$ cat src/rtl/lb_pkg.sv
// Shared types and helpers for the line-buffer controller and its raster counter.
package lb_pkg;

  localparam int NUM_LINES_DEF  = 4;
  localparam int DATA_WIDTH_DEF = 16;
  localparam int ADDR_WIDTH_DEF = 14;
  localparam int LINE_IDX_W_DEF = 2;

  typedef enum logic [1:0] {
    ST_IDLE   = 2'd0,
    ST_PRIME  = 2'd1,
    ST_STREAM = 2'd2,
    ST_DONE   = 2'd3
  } lb_state_t;

  function automatic int unsigned inc_mod(input int unsigned v, input int unsigned n);
    return (v + 1 >= n) ? 0 : v + 1;
  endfunction

endpackage

$ cat src/rtl/line_buffer_raster_counter.sv
// Column/row raster position with end-of-line and end-of-frame flags.
module raster_counter #(
  parameter int COL_W = 14,
  parameter int ROW_W = 16
) (
  input  logic             clk,
  input  logic             reset,
  input  logic             clear,
  input  logic             adv,
  input  logic [COL_W:0]   width,
  input  logic [ROW_W-1:0] height,
  output logic [COL_W-1:0] col,
  output logic [ROW_W-1:0] row,
  output logic             col_last,
  output logic             frame_last
);

  localparam logic [COL_W:0]   ONE_W = (COL_W + 1)'(1);
  localparam logic [ROW_W-1:0] ONE_H = ROW_W'(1);

  logic [COL_W-1:0] col_reg;
  logic [ROW_W-1:0] row_reg;
  logic             row_last;

  // width is one bit wider than col so a full 2^COL_W line still compares
  assign col_last   = ({1'b0, col_reg} == width - ONE_W);
  assign row_last   = (row_reg == height - ONE_H);
  assign frame_last = col_last & row_last;
  assign col        = col_reg;
  assign row        = row_reg;

  always_ff @(posedge clk) begin
    if (reset || clear) begin
      col_reg <= '0;
      row_reg <= '0;
    end else if (adv) begin
      if (col_last) begin
        col_reg <= '0;
        row_reg <= row_reg + ONE_H;
      end else begin
        col_reg <= col_reg + COL_W'(1);
      end
    end
  end

endmodule

$ cat src/rtl/line_buffer_ctrl.sv
// Sequences a NUM_LINES-row BRAM line buffer: primes NUM_LINES-1 rows, then
// emits one window-column strobe per accepted pixel with backpressure.
module line_buffer_ctrl
  import lb_pkg::*;
#(
  parameter int NUM_LINES  = NUM_LINES_DEF,
  parameter int DATA_WIDTH = DATA_WIDTH_DEF,
  parameter int ADDR_WIDTH = ADDR_WIDTH_DEF,
  parameter int LINE_IDX_W = LINE_IDX_W_DEF
) (
  input  logic                  clk,
  input  logic                  reset,
  input  logic                  start,
  input  logic [ADDR_WIDTH:0]   cfg_width,
  input  logic [15:0]           cfg_height,
  output logic                  busy,
  output logic                  done,
  output logic                  cfg_err,
  input  logic                  s_valid,
  output logic                  s_ready,
  input  logic [DATA_WIDTH-1:0] s_data,
  output logic                  lb_we,
  output logic [ADDR_WIDTH-1:0] lb_wr_addr,
  output logic [DATA_WIDTH-1:0] lb_din,
  output logic                  lb_eol,
  output logic                  lb_rd_adv,
  input  logic                  m_ready,
  output logic                  m_valid,
  output logic [DATA_WIDTH-1:0] m_pixel,
  output logic [ADDR_WIDTH-1:0] m_col,
  output logic [LINE_IDX_W-1:0] m_top_line,
  output logic                  m_last
);

  localparam logic [ADDR_WIDTH:0] MAX_WIDTH      = {1'b1, {ADDR_WIDTH{1'b0}}};
  localparam logic [15:0]         MIN_HEIGHT     = 16'(NUM_LINES);
  localparam logic [15:0]         LAST_PRIME_ROW = 16'(NUM_LINES - 2);

  lb_state_t             state_reg;
  logic [ADDR_WIDTH:0]   width_reg;
  logic [15:0]           height_reg;
  logic [LINE_IDX_W-1:0] wr_line_reg;
  logic                  busy_reg;
  logic                  done_reg;
  logic                  cfg_err_reg;
  logic                  m_valid_reg;
  logic [DATA_WIDTH-1:0] m_pixel_reg;
  logic [ADDR_WIDTH-1:0] m_col_reg;
  logic [LINE_IDX_W-1:0] m_top_line_reg;
  logic                  m_last_reg;

  logic [ADDR_WIDTH-1:0] col;
  logic [15:0]           row;
  logic                  col_last;
  logic                  frame_last;
  logic                  cfg_ok;
  logic                  start_ok;
  logic                  accept;
  logic [LINE_IDX_W-1:0] wr_line_inc;

  assign cfg_ok   = (cfg_width != '0) && (cfg_width <= MAX_WIDTH) && (cfg_height >= MIN_HEIGHT);
  assign start_ok = (state_reg == ST_IDLE) && start && cfg_ok;

  // Intake is gated by reset so an aborted frame issues no further writes or eols.
  assign s_ready = !reset && ((state_reg == ST_PRIME) || ((state_reg == ST_STREAM) && m_ready));
  assign accept  = s_valid && s_ready;

  assign lb_we      = accept;
  assign lb_wr_addr = col;
  assign lb_din     = s_data;
  assign lb_eol     = accept && col_last;
  assign lb_rd_adv  = accept && (state_reg == ST_STREAM) && !col_last;

  assign wr_line_inc = LINE_IDX_W'(inc_mod(32'(wr_line_reg), NUM_LINES));

  raster_counter #(
    .COL_W (ADDR_WIDTH),
    .ROW_W (16)
  ) u_raster (
    .clk        (clk),
    .reset      (reset),
    .clear      (start_ok),
    .adv        (accept),
    .width      (width_reg),
    .height     (height_reg),
    .col        (col),
    .row        (row),
    .col_last   (col_last),
    .frame_last (frame_last)
  );

  // Tracks the buffer's own unreset slot pointer, so it must survive reset too.
  always_ff @(posedge clk) begin
    if (lb_eol) begin
      wr_line_reg <= wr_line_inc;
    end
  end

  always_ff @(posedge clk) begin
    if (reset) begin
      state_reg      <= ST_IDLE;
      width_reg      <= '0;
      height_reg     <= '0;
      busy_reg       <= 1'b0;
      done_reg       <= 1'b0;
      cfg_err_reg    <= 1'b0;
      m_valid_reg    <= 1'b0;
      m_pixel_reg    <= '0;
      m_col_reg      <= '0;
      m_top_line_reg <= '0;
      m_last_reg     <= 1'b0;
    end else begin
      done_reg    <= 1'b0;
      cfg_err_reg <= 1'b0;
      m_valid_reg <= 1'b0;
      m_last_reg  <= 1'b0;
      case (state_reg)
        ST_IDLE: begin
          if (start) begin
            if (cfg_ok) begin
              width_reg  <= cfg_width;
              height_reg <= cfg_height;
              busy_reg   <= 1'b1;
              state_reg  <= ST_PRIME;
            end else begin
              cfg_err_reg <= 1'b1;
            end
          end
        end
        ST_PRIME: begin
          if (lb_eol && (row == LAST_PRIME_ROW)) begin
            state_reg <= ST_STREAM;
          end
        end
        ST_STREAM: begin
          if (accept) begin
            m_valid_reg    <= 1'b1;
            m_pixel_reg    <= s_data;
            m_col_reg      <= col;
            m_top_line_reg <= wr_line_inc;
            m_last_reg     <= frame_last;
            if (frame_last) begin
              done_reg  <= 1'b1;
              busy_reg  <= 1'b0;
              state_reg <= ST_DONE;
            end
          end
        end
        ST_DONE: begin
          state_reg <= ST_IDLE;
        end
      endcase
    end
  end

  assign busy       = busy_reg;
  assign done       = done_reg;
  assign cfg_err    = cfg_err_reg;
  assign m_valid    = m_valid_reg;
  assign m_pixel    = m_pixel_reg;
  assign m_col      = m_col_reg;
  assign m_top_line = m_top_line_reg;
  assign m_last     = m_last_reg;

endmodule
$ cat config.mk
export PLATFORM = asap7
export DESIGN_NAME = line_buffer_ctrl
export DESIGN_NICKNAME = d
export VERILOG_FILES = /design/src/rtl/lb_pkg.sv /design/src/rtl/line_buffer_raster_counter.sv /design/src/rtl/line_buffer_ctrl.sv
export SDC_FILE = /design/constraint.sdc
export NUM_CORES = 1
export LEC_CHECK = 0
export ABC_CLOCK_PERIOD_IN_PS = 385
export BUFFER_PORTS_ARGS = -buffer_cell BUFx2_ASAP7_75t_R
export CORE_AREA = 0.8 0.8 13 13.2
export CORNER = BC
export DETAILED_ROUTE_END_ITERATION = 10
export DIE_AREA = 0 0 13.8 14
export PLACE_DENSITY = 0.81
export SETUP_SLACK_MARGIN = 50.0
export SLEW_MARGIN = 10
export SYNTH_ARGS = -nofsm -noshare
export SYNTH_HDL_FRONTEND = slang
export SYNTH_SLANG_ARGS = --single-unit
$ cat constraint.sdc
# times in ps, capacitances in fF
create_clock -name clk -period 385 [get_ports clk]
set_clock_uncertainty 15 [all_clocks]
set_input_delay 96.25 -clock clk [delete_from_list [all_inputs] [get_ports clk]]
set_output_delay 96.25 -clock clk [all_outputs]
set_load 3 [all_outputs]
==> impl_metrics.tcl, run 1 <==
set metrics [dict create \
    m4_usage_pct 3.10 \
    r2r-start "width_reg[1]$_SDFFE_PP0P_" \
    yosys.area.top_type_share_pct 35.8 \
    area_delta_synth_final_pct 14.9 \
    busiest_layer "M2" \
    min_period_ps 380 \
    die_h_um 14 \
    post-dp-hpwl_um 1240 \
    rows 45 \
    numCtsBuffers 9 \
    routed_via_density 7.49 \
    reg2reg_slack_ps 68 \
    clockRootBuffer "BUFx4" \
    synthArstFlopShare_pct 0 \
    max_freq_mhz 2630 \
    drt-initial-drc-count 184 \
    powerDensity_nw_per_um2 9020 \
    drive_gt1_share_pct 46.0 \
    ant_nets 0 \
    yosysSeqAreaShare_pct 35.8 \
    tritoncts "done" \
    portBuffers 122 \
    gr-usage-m3_pct 20.2 \
    ios 123 \
    synthCells 634 \
    synth_ff_type "DFFHQNx1" \
    clk_latency_ps 50 \
    drc 0 \
    start_kind "register" \
    cts.clk_slew.worst_paths_ps 23 \
    clkSinkCount 101 \
    first_pass_iters 4 \
    gr-usage-all-layers_pct 10.7 \
    nets 794 \
    rsz0062_at_grt "yes" \
    cts_hold_buf 0 \
    dieWidth_um 13.8 \
    relSlewSlack_pct 67.4 \
    worstPathRequired_ps 274 \
    timing.final.crit_share_pct 98.6 \
    final_max_slew_viol_count 0 \
    dieArea_um2 193 \
    endpoint_kind "output port" \
    hold-path-cell-count 1 \
    grt.overflow.total 0 \
    ys_ff_latch 101 \
    cts.htree.levels 3 \
    synth_nets 686 \
    wl_per_cell_um 2.04 \
    critPathMaxFanout 4 \
    hold_viol 0 \
    r2r_cells 9 \
    final_common_cell "BUFx2" \
    status "complete, no violations" \
    grt_pass1_wl_um 2710 \
    min_to "u_raster.row[14]$_SDFFE_PP0P_" \
    routabilityCongestion 0.585 \
    syn_area_per_cell_um2 0.130 \
    max-vdd-ir-drop_uv 3080 \
    worstMarginPinSlew_ps 104 \
    hold_ws_ps 32.5 \
    clock_path_buffers 2 \
    r2r-end "u_raster.row[8]$_SDFFE_PP0P_" \
    syn_area_um2 82.2 \
    synth_area_leaders "DFFHQNx1 36%, OA211x2 11%, NAND2x1 5.0%" \
    grt_max_degree 68 \
    m2_usage_pct 26.2 \
    ys.warnings.count 1 \
    finalSetupViolCount 0 \
    finalWirelength_um 1710 \
    tns_ps 0 \
    antennaDiodeCount 0 \
    yosysTopAreaCell "DFFHQNx1" \
    yosysUniqueCellTypes 42 \
    initial_utilization_pct 55.7 \
    first_global_vias 5698 \
    core_um2 148 \
    p_leak_nw 64.2 \
    num_vias 6264 \
    path_class "register to output port" \
    layout_common_cells "120 x BUFx2, 93 x DFFHQNx1, 76 x OA211x2" \
    cap_violations 0 \
    min_from "u_raster.row[14]$_SDFFE_PP0P_" \
    arrival_ps 268 \
    worstHoldPathType "register to register" \
]
[critical path: stages, from the launching register on]
cell and delay (ps):
DFFHQNx2 49, BUFx6f 16, AND4x2 25, XNOR2x2 25
AO221x1 23, OR4x1 29, OR3x1 22, AND2x2 16
BUFx6f 13
[per-layer routing]
metal	wire [um]	share of wire, %
M2	701	41
M4	181	11
M6	0	0
M7	0	0
M3	785	46
M5	37	2.2
[through the flow]
step	worst slack, ps	utilization, %	instances	power (W)	instance area, um2
after global routing	-1.07	64.0	836	0.000870	94.5
after floorplan	56.1	-	634	0.000562	82.2
after global placement	36.3	60.7	795	0.000580	89.6
after detailed placement	33.5	60.7	795	0.000583	89.6
after CTS	7.37	63.8	832	0.000851	94.1
final	5.36	64.0	836	0.000852	94.5
[synth_stat cells (7+ instances only)]
master	number
OR3x1	18
AND3x1	33
BUFx2	45
OA211x2	76
NAND2x1	47
NOR3x1	10
DFFHQNx1	101
XOR2x2	21
AO21x1	42
OR2x2	13
XNOR2x2	17
OAI21x1	12
NOR2x1	15
AOI21x1	9
AND4x1	11
INVx1	75
BUFx3	7
OR4x1	15
AND2x2	13
[repair_timing]
item                                    CTS  global route
pin swaps                                 9             3
setup buffers                            22             4
resized for setup                        16             1
endpoints found under the setup margin    3             3
[worst max-delay path by stage]
stage / from / endpoint / slack [ps] / depth (start not counted)
after floorplan: m_ready / lb_rd_adv / 56 / 7
after global placement: width_reg[1]$_SDFFE_PP0P_ / lb_rd_adv / 36 / 7
after detailed placement: width_reg[1]$_SDFFE_PP0P_ / lb_rd_adv / 33 / 7
after CTS: width_reg[1]$_SDFFE_PP0P_ / lb_rd_adv / 7 / 8
after global routing: width_reg[1]$_SDFFE_PP0P_ / lb_rd_adv / -1 / 8
final: width_reg[1]$_SDFFE_PP0P_ / lb_rd_adv / 5 / 8
[kinds of logic (layout without fill, tap and decap cells)]
kind of cell / after synthesis / count (layout) / synth area share (%)
AOI/OAI and AO/OA: 158 / 158 / 22.1
buffers and inverters: 135 / 247 / 10.1
and+or+nand+nor: 201 / 201 / 24.3
xor gates and xnor gates: 39 / 39 / 7.62
DFF: 101 / 101 / 35.8
[cell type report]
cell class | count | area [um2]
Inverter | 75 | 3.31
Multi-Input combinational cell | 398 | 44.7
Clock inverter | 3 | 0.277
Sequential cell | 101 | 29.6
Timing Repair Buffer | 157 | 12.2
Tap cell | 90 | 2.62
Clock buffer | 12 | 1.82
Fill cell | 748 | 53.1
[power by group]
group | total [W] | internal [W] | switching, W
sequential | 0.000420 | 0.000406 | 0.0000149
clock | 0.000271 | 0.000131 | 0.000139
combinational | 0.000161 | 0.0000872 | 0.0000739
Power figures use the tool's default switching activity.
==> inputs of run 2 (changes only) <==
--- a/config.mk
+++ b/config.mk
@@ -5,7 +5,7 @@
 export SDC_FILE = /design/constraint.sdc
 export NUM_CORES = 1
 export LEC_CHECK = 0
-export ABC_CLOCK_PERIOD_IN_PS = 385
+export ABC_CLOCK_PERIOD_IN_PS = 350
 export BUFFER_PORTS_ARGS = -buffer_cell BUFx2_ASAP7_75t_R
 export CORE_AREA = 0.8 0.8 13 13.2
 export CORNER = BC
==> constraint.sdc (replaced) <==
# times in ps, capacitances in fF
create_clock -name clk -period 350 [get_ports clk]
set_clock_uncertainty 15 [all_clocks]
set_input_delay 87.5 -clock clk [delete_from_list [all_inputs] [get_ports clk]]
set_output_delay 87.5 -clock clk [all_outputs]
set_load 3 [all_outputs]
==> run 2 against run 1 <==
Core utilization is 1.4 points higher. Combinational power is 11% higher. Sequential share of layout area is 0.69 points lower. Setup slack got worse by 30 ps. Total power increased by 14%. Non-clock buffer count is 9 higher. Wire length increased by 3.0%. Global-route usage rose by 0.13 points. Cell area grew 2.2%. Sequential cell count is the same. The run now ends with setup timing unresolved. Count of clock-buffer cells in the layout grew 1. Register-to-register slack got worse by 24 ps.
==> impl_metrics.tcl, run 2 (synthesis gave the netlist of run 1 again) <==
set metrics [dict create \
    start_kind "register" \
    clockRootBuffer "BUFx4" \
    power_w 0.000969 \
    pwr-share-clk_pct 33.8 \
    r2r-start "width_reg[1]$_SDFFE_PP0P_" \
    status "complete, but fails checks" \
    numCtsBuffers 9 \
    first_pass_iters 4 \
    portBuffers 122 \
    nets 804 \
    ant_nets 0 \
    dieArea_um2 193 \
    cp-startpoint "width_reg[1]$_SDFFE_PP0P_" \
    clkSinkCount 101 \
    hold_viol 0 \
    worstMarginPinSlew_ps 67.5 \
    gr-usage-all-layers_pct 10.8 \
    routabilityCongestion 0.567 \
    grt.overflow.total 0 \
    area_delta_synth_final_pct 17.5 \
    finalWirelength_um 1760 \
    num_vias 6322 \
    arrival_ps 272 \
    worstHoldPathType "input port to register" \
    path_class "register to output port" \
    cap_violations 0 \
    final_max_slew_viol_count 0 \
    worstPathRequired_ps 248 \
    min_to "busy$_SDFFE_PP0P_" \
    routed_via_density 7.46 \
    drive_gt1_share_pct 46.9 \
    rows 45 \
    post-dp-hpwl_um 1290 \
    clk_latency_ps 51 \
    antennaDiodeCount 0 \
    clock_path_buffers 2 \
    max-vdd-ir-drop_uv 4410 \
    timing.final.crit_share_pct 107 \
    drc 0 \
    pre_cts_ws_ps 22.8 \
    p_int_w 0.000710 \
    cts.clk_slew.worst_paths_ps 23 \
    p_leak_nw 67.7 \
    critPathMaxFanout 5 \
    violations "setup timing" \
    min_from "reset" \
    hold_ws_ps 30.8 \
    drt-initial-drc-count 179 \
    dieWidth_um 13.8 \
    first_global_vias 5639 \
    powerDensity_nw_per_um2 10000 \
    finalSetupViolCount 2 \
    r2r_cells 9 \
    hold-path-cell-count 2 \
    sw_frac_of_total_pct 26.7 \
    r2r-end "u_raster.row[4]$_SDFFE_PP0P_" \
    layout_setup_ws_ps -24.4 \
    rsz0062_at_grt "yes" \
    max_freq_mhz 2670 \
    wl_per_cell_um 2.07 \
    combinationalPowerShare_pct 18.4 \
    endpoint_kind "output port" \
    relSlewSlack_pct 78.9 \
    ios 123 \
    multi_input_area_um2 45.0 \
    min_period_ps 374 \
    reg2reg_slack_ps 44 \
    power_switching_w 0.000259 \
    tritoncts "done" \
    initial_utilization_pct 55.7 \
    nFillCells 695 \
    cts.htree.levels 3 \
    pwr-share-seq_pct 47.7 \
    regArea_um2 29.6 \
    grt_max_degree 59 \
    core_um2 148 \
    die_h_um 14 \
    final_common_cell "BUFx2" \
    grt_pass1_wl_um 2720 \
    layout_common_cells "120 x BUFx2, 94 x DFFHQNx1, 76 x OA211x2" \
]
## run 2: final cells by class
class	count	share of cell area [%]
sequential	101	30.6
clock inverter	3	0.362
inverter	75	3.49
tap	90	2.72
clock buffer	13	2.17
timing repair buffer	166	14.1
multi-input combinational	399	46.6
## run 2: layer usage
metal | track usage (%) | wire, um | share of wire, % | vias to the layer above
M4 | 3.08 | 212 | 12 | 58
M3 | 20.3 | 804 | 46 | 464
M7 | 0 | 0 | 0 | -
M2 | 26.4 | 690 | 39 | 3368
M6 | 0 | 0 | 0 | 0
M5 | 3.19 | 49 | 2.8 | 0
M1 | - | - | - | 2432
## run 2: power groups by stage
| stage | logic (W) | registers [W] | clock network, W |
|---|---|---|---|
| 2_1_floorplan | 0.000144 | 0.000474 | 0 |
| 6_report | 0.000179 | 0.000462 | 0.000328 |
| 4_1_cts | 0.000173 | 0.000462 | 0.000331 |
| 3_5_place_dp | 0.000166 | 0.000479 | 0 |
| 3_3_place_gp | 0.000163 | 0.000478 | 0 |
| 5_1_grt | 0.000185 | 0.000463 | 0.000344 |
## run 2: repair_timing
action                     in CTS  in global routing
hold endpoints to repair        0                  0
resized for setup              17                 15
hold buffers                    0                  0
setup buffers                  14                 15
gates cloned                    1                  0
pin swaps                      19                 32
setup endpoints to repair      33                 31
## run 2: how the worst max path moves through the flow
stage | to | cells past startpoint | slack, ps
after detailed placement | u_raster.col[3]$_SDFFE_PP0P_ | 8 | 23
after global placement | lb_rd_adv | 8 | 25
final | lb_rd_adv | 8 | -24
after floorplan | lb_rd_adv | 7 | 33
after global routing | lb_rd_adv | 8 | -32
after CTS | lb_rd_adv | 8 | -24
## run 2: stage by stage
stage / instance area (um2) / util (%) / setup TNS [ps] / instances
floorplan: 82.3 / - / 0 / 634
global placement: 90.4 / 61.2 / 0 / 801
detailed placement: 90.4 / 61.2 / 0 / 801
CTS: 94.6 / 64.1 / -44.9 / 832
global route: 96.6 / 65.4 / -60.5 / 847
finish: 96.6 / 65.4 / -45.8 / 847
## run 2: critical path, cell delays in order (launching register included)
cell      delay [ps]
DFFHQNx2          53
BUFx3             17
AND4x2            25
XNOR2x2           25
AO221x1           22
OR4x1             29
OR3x1             21
AND2x2            15
BUFx6f            13
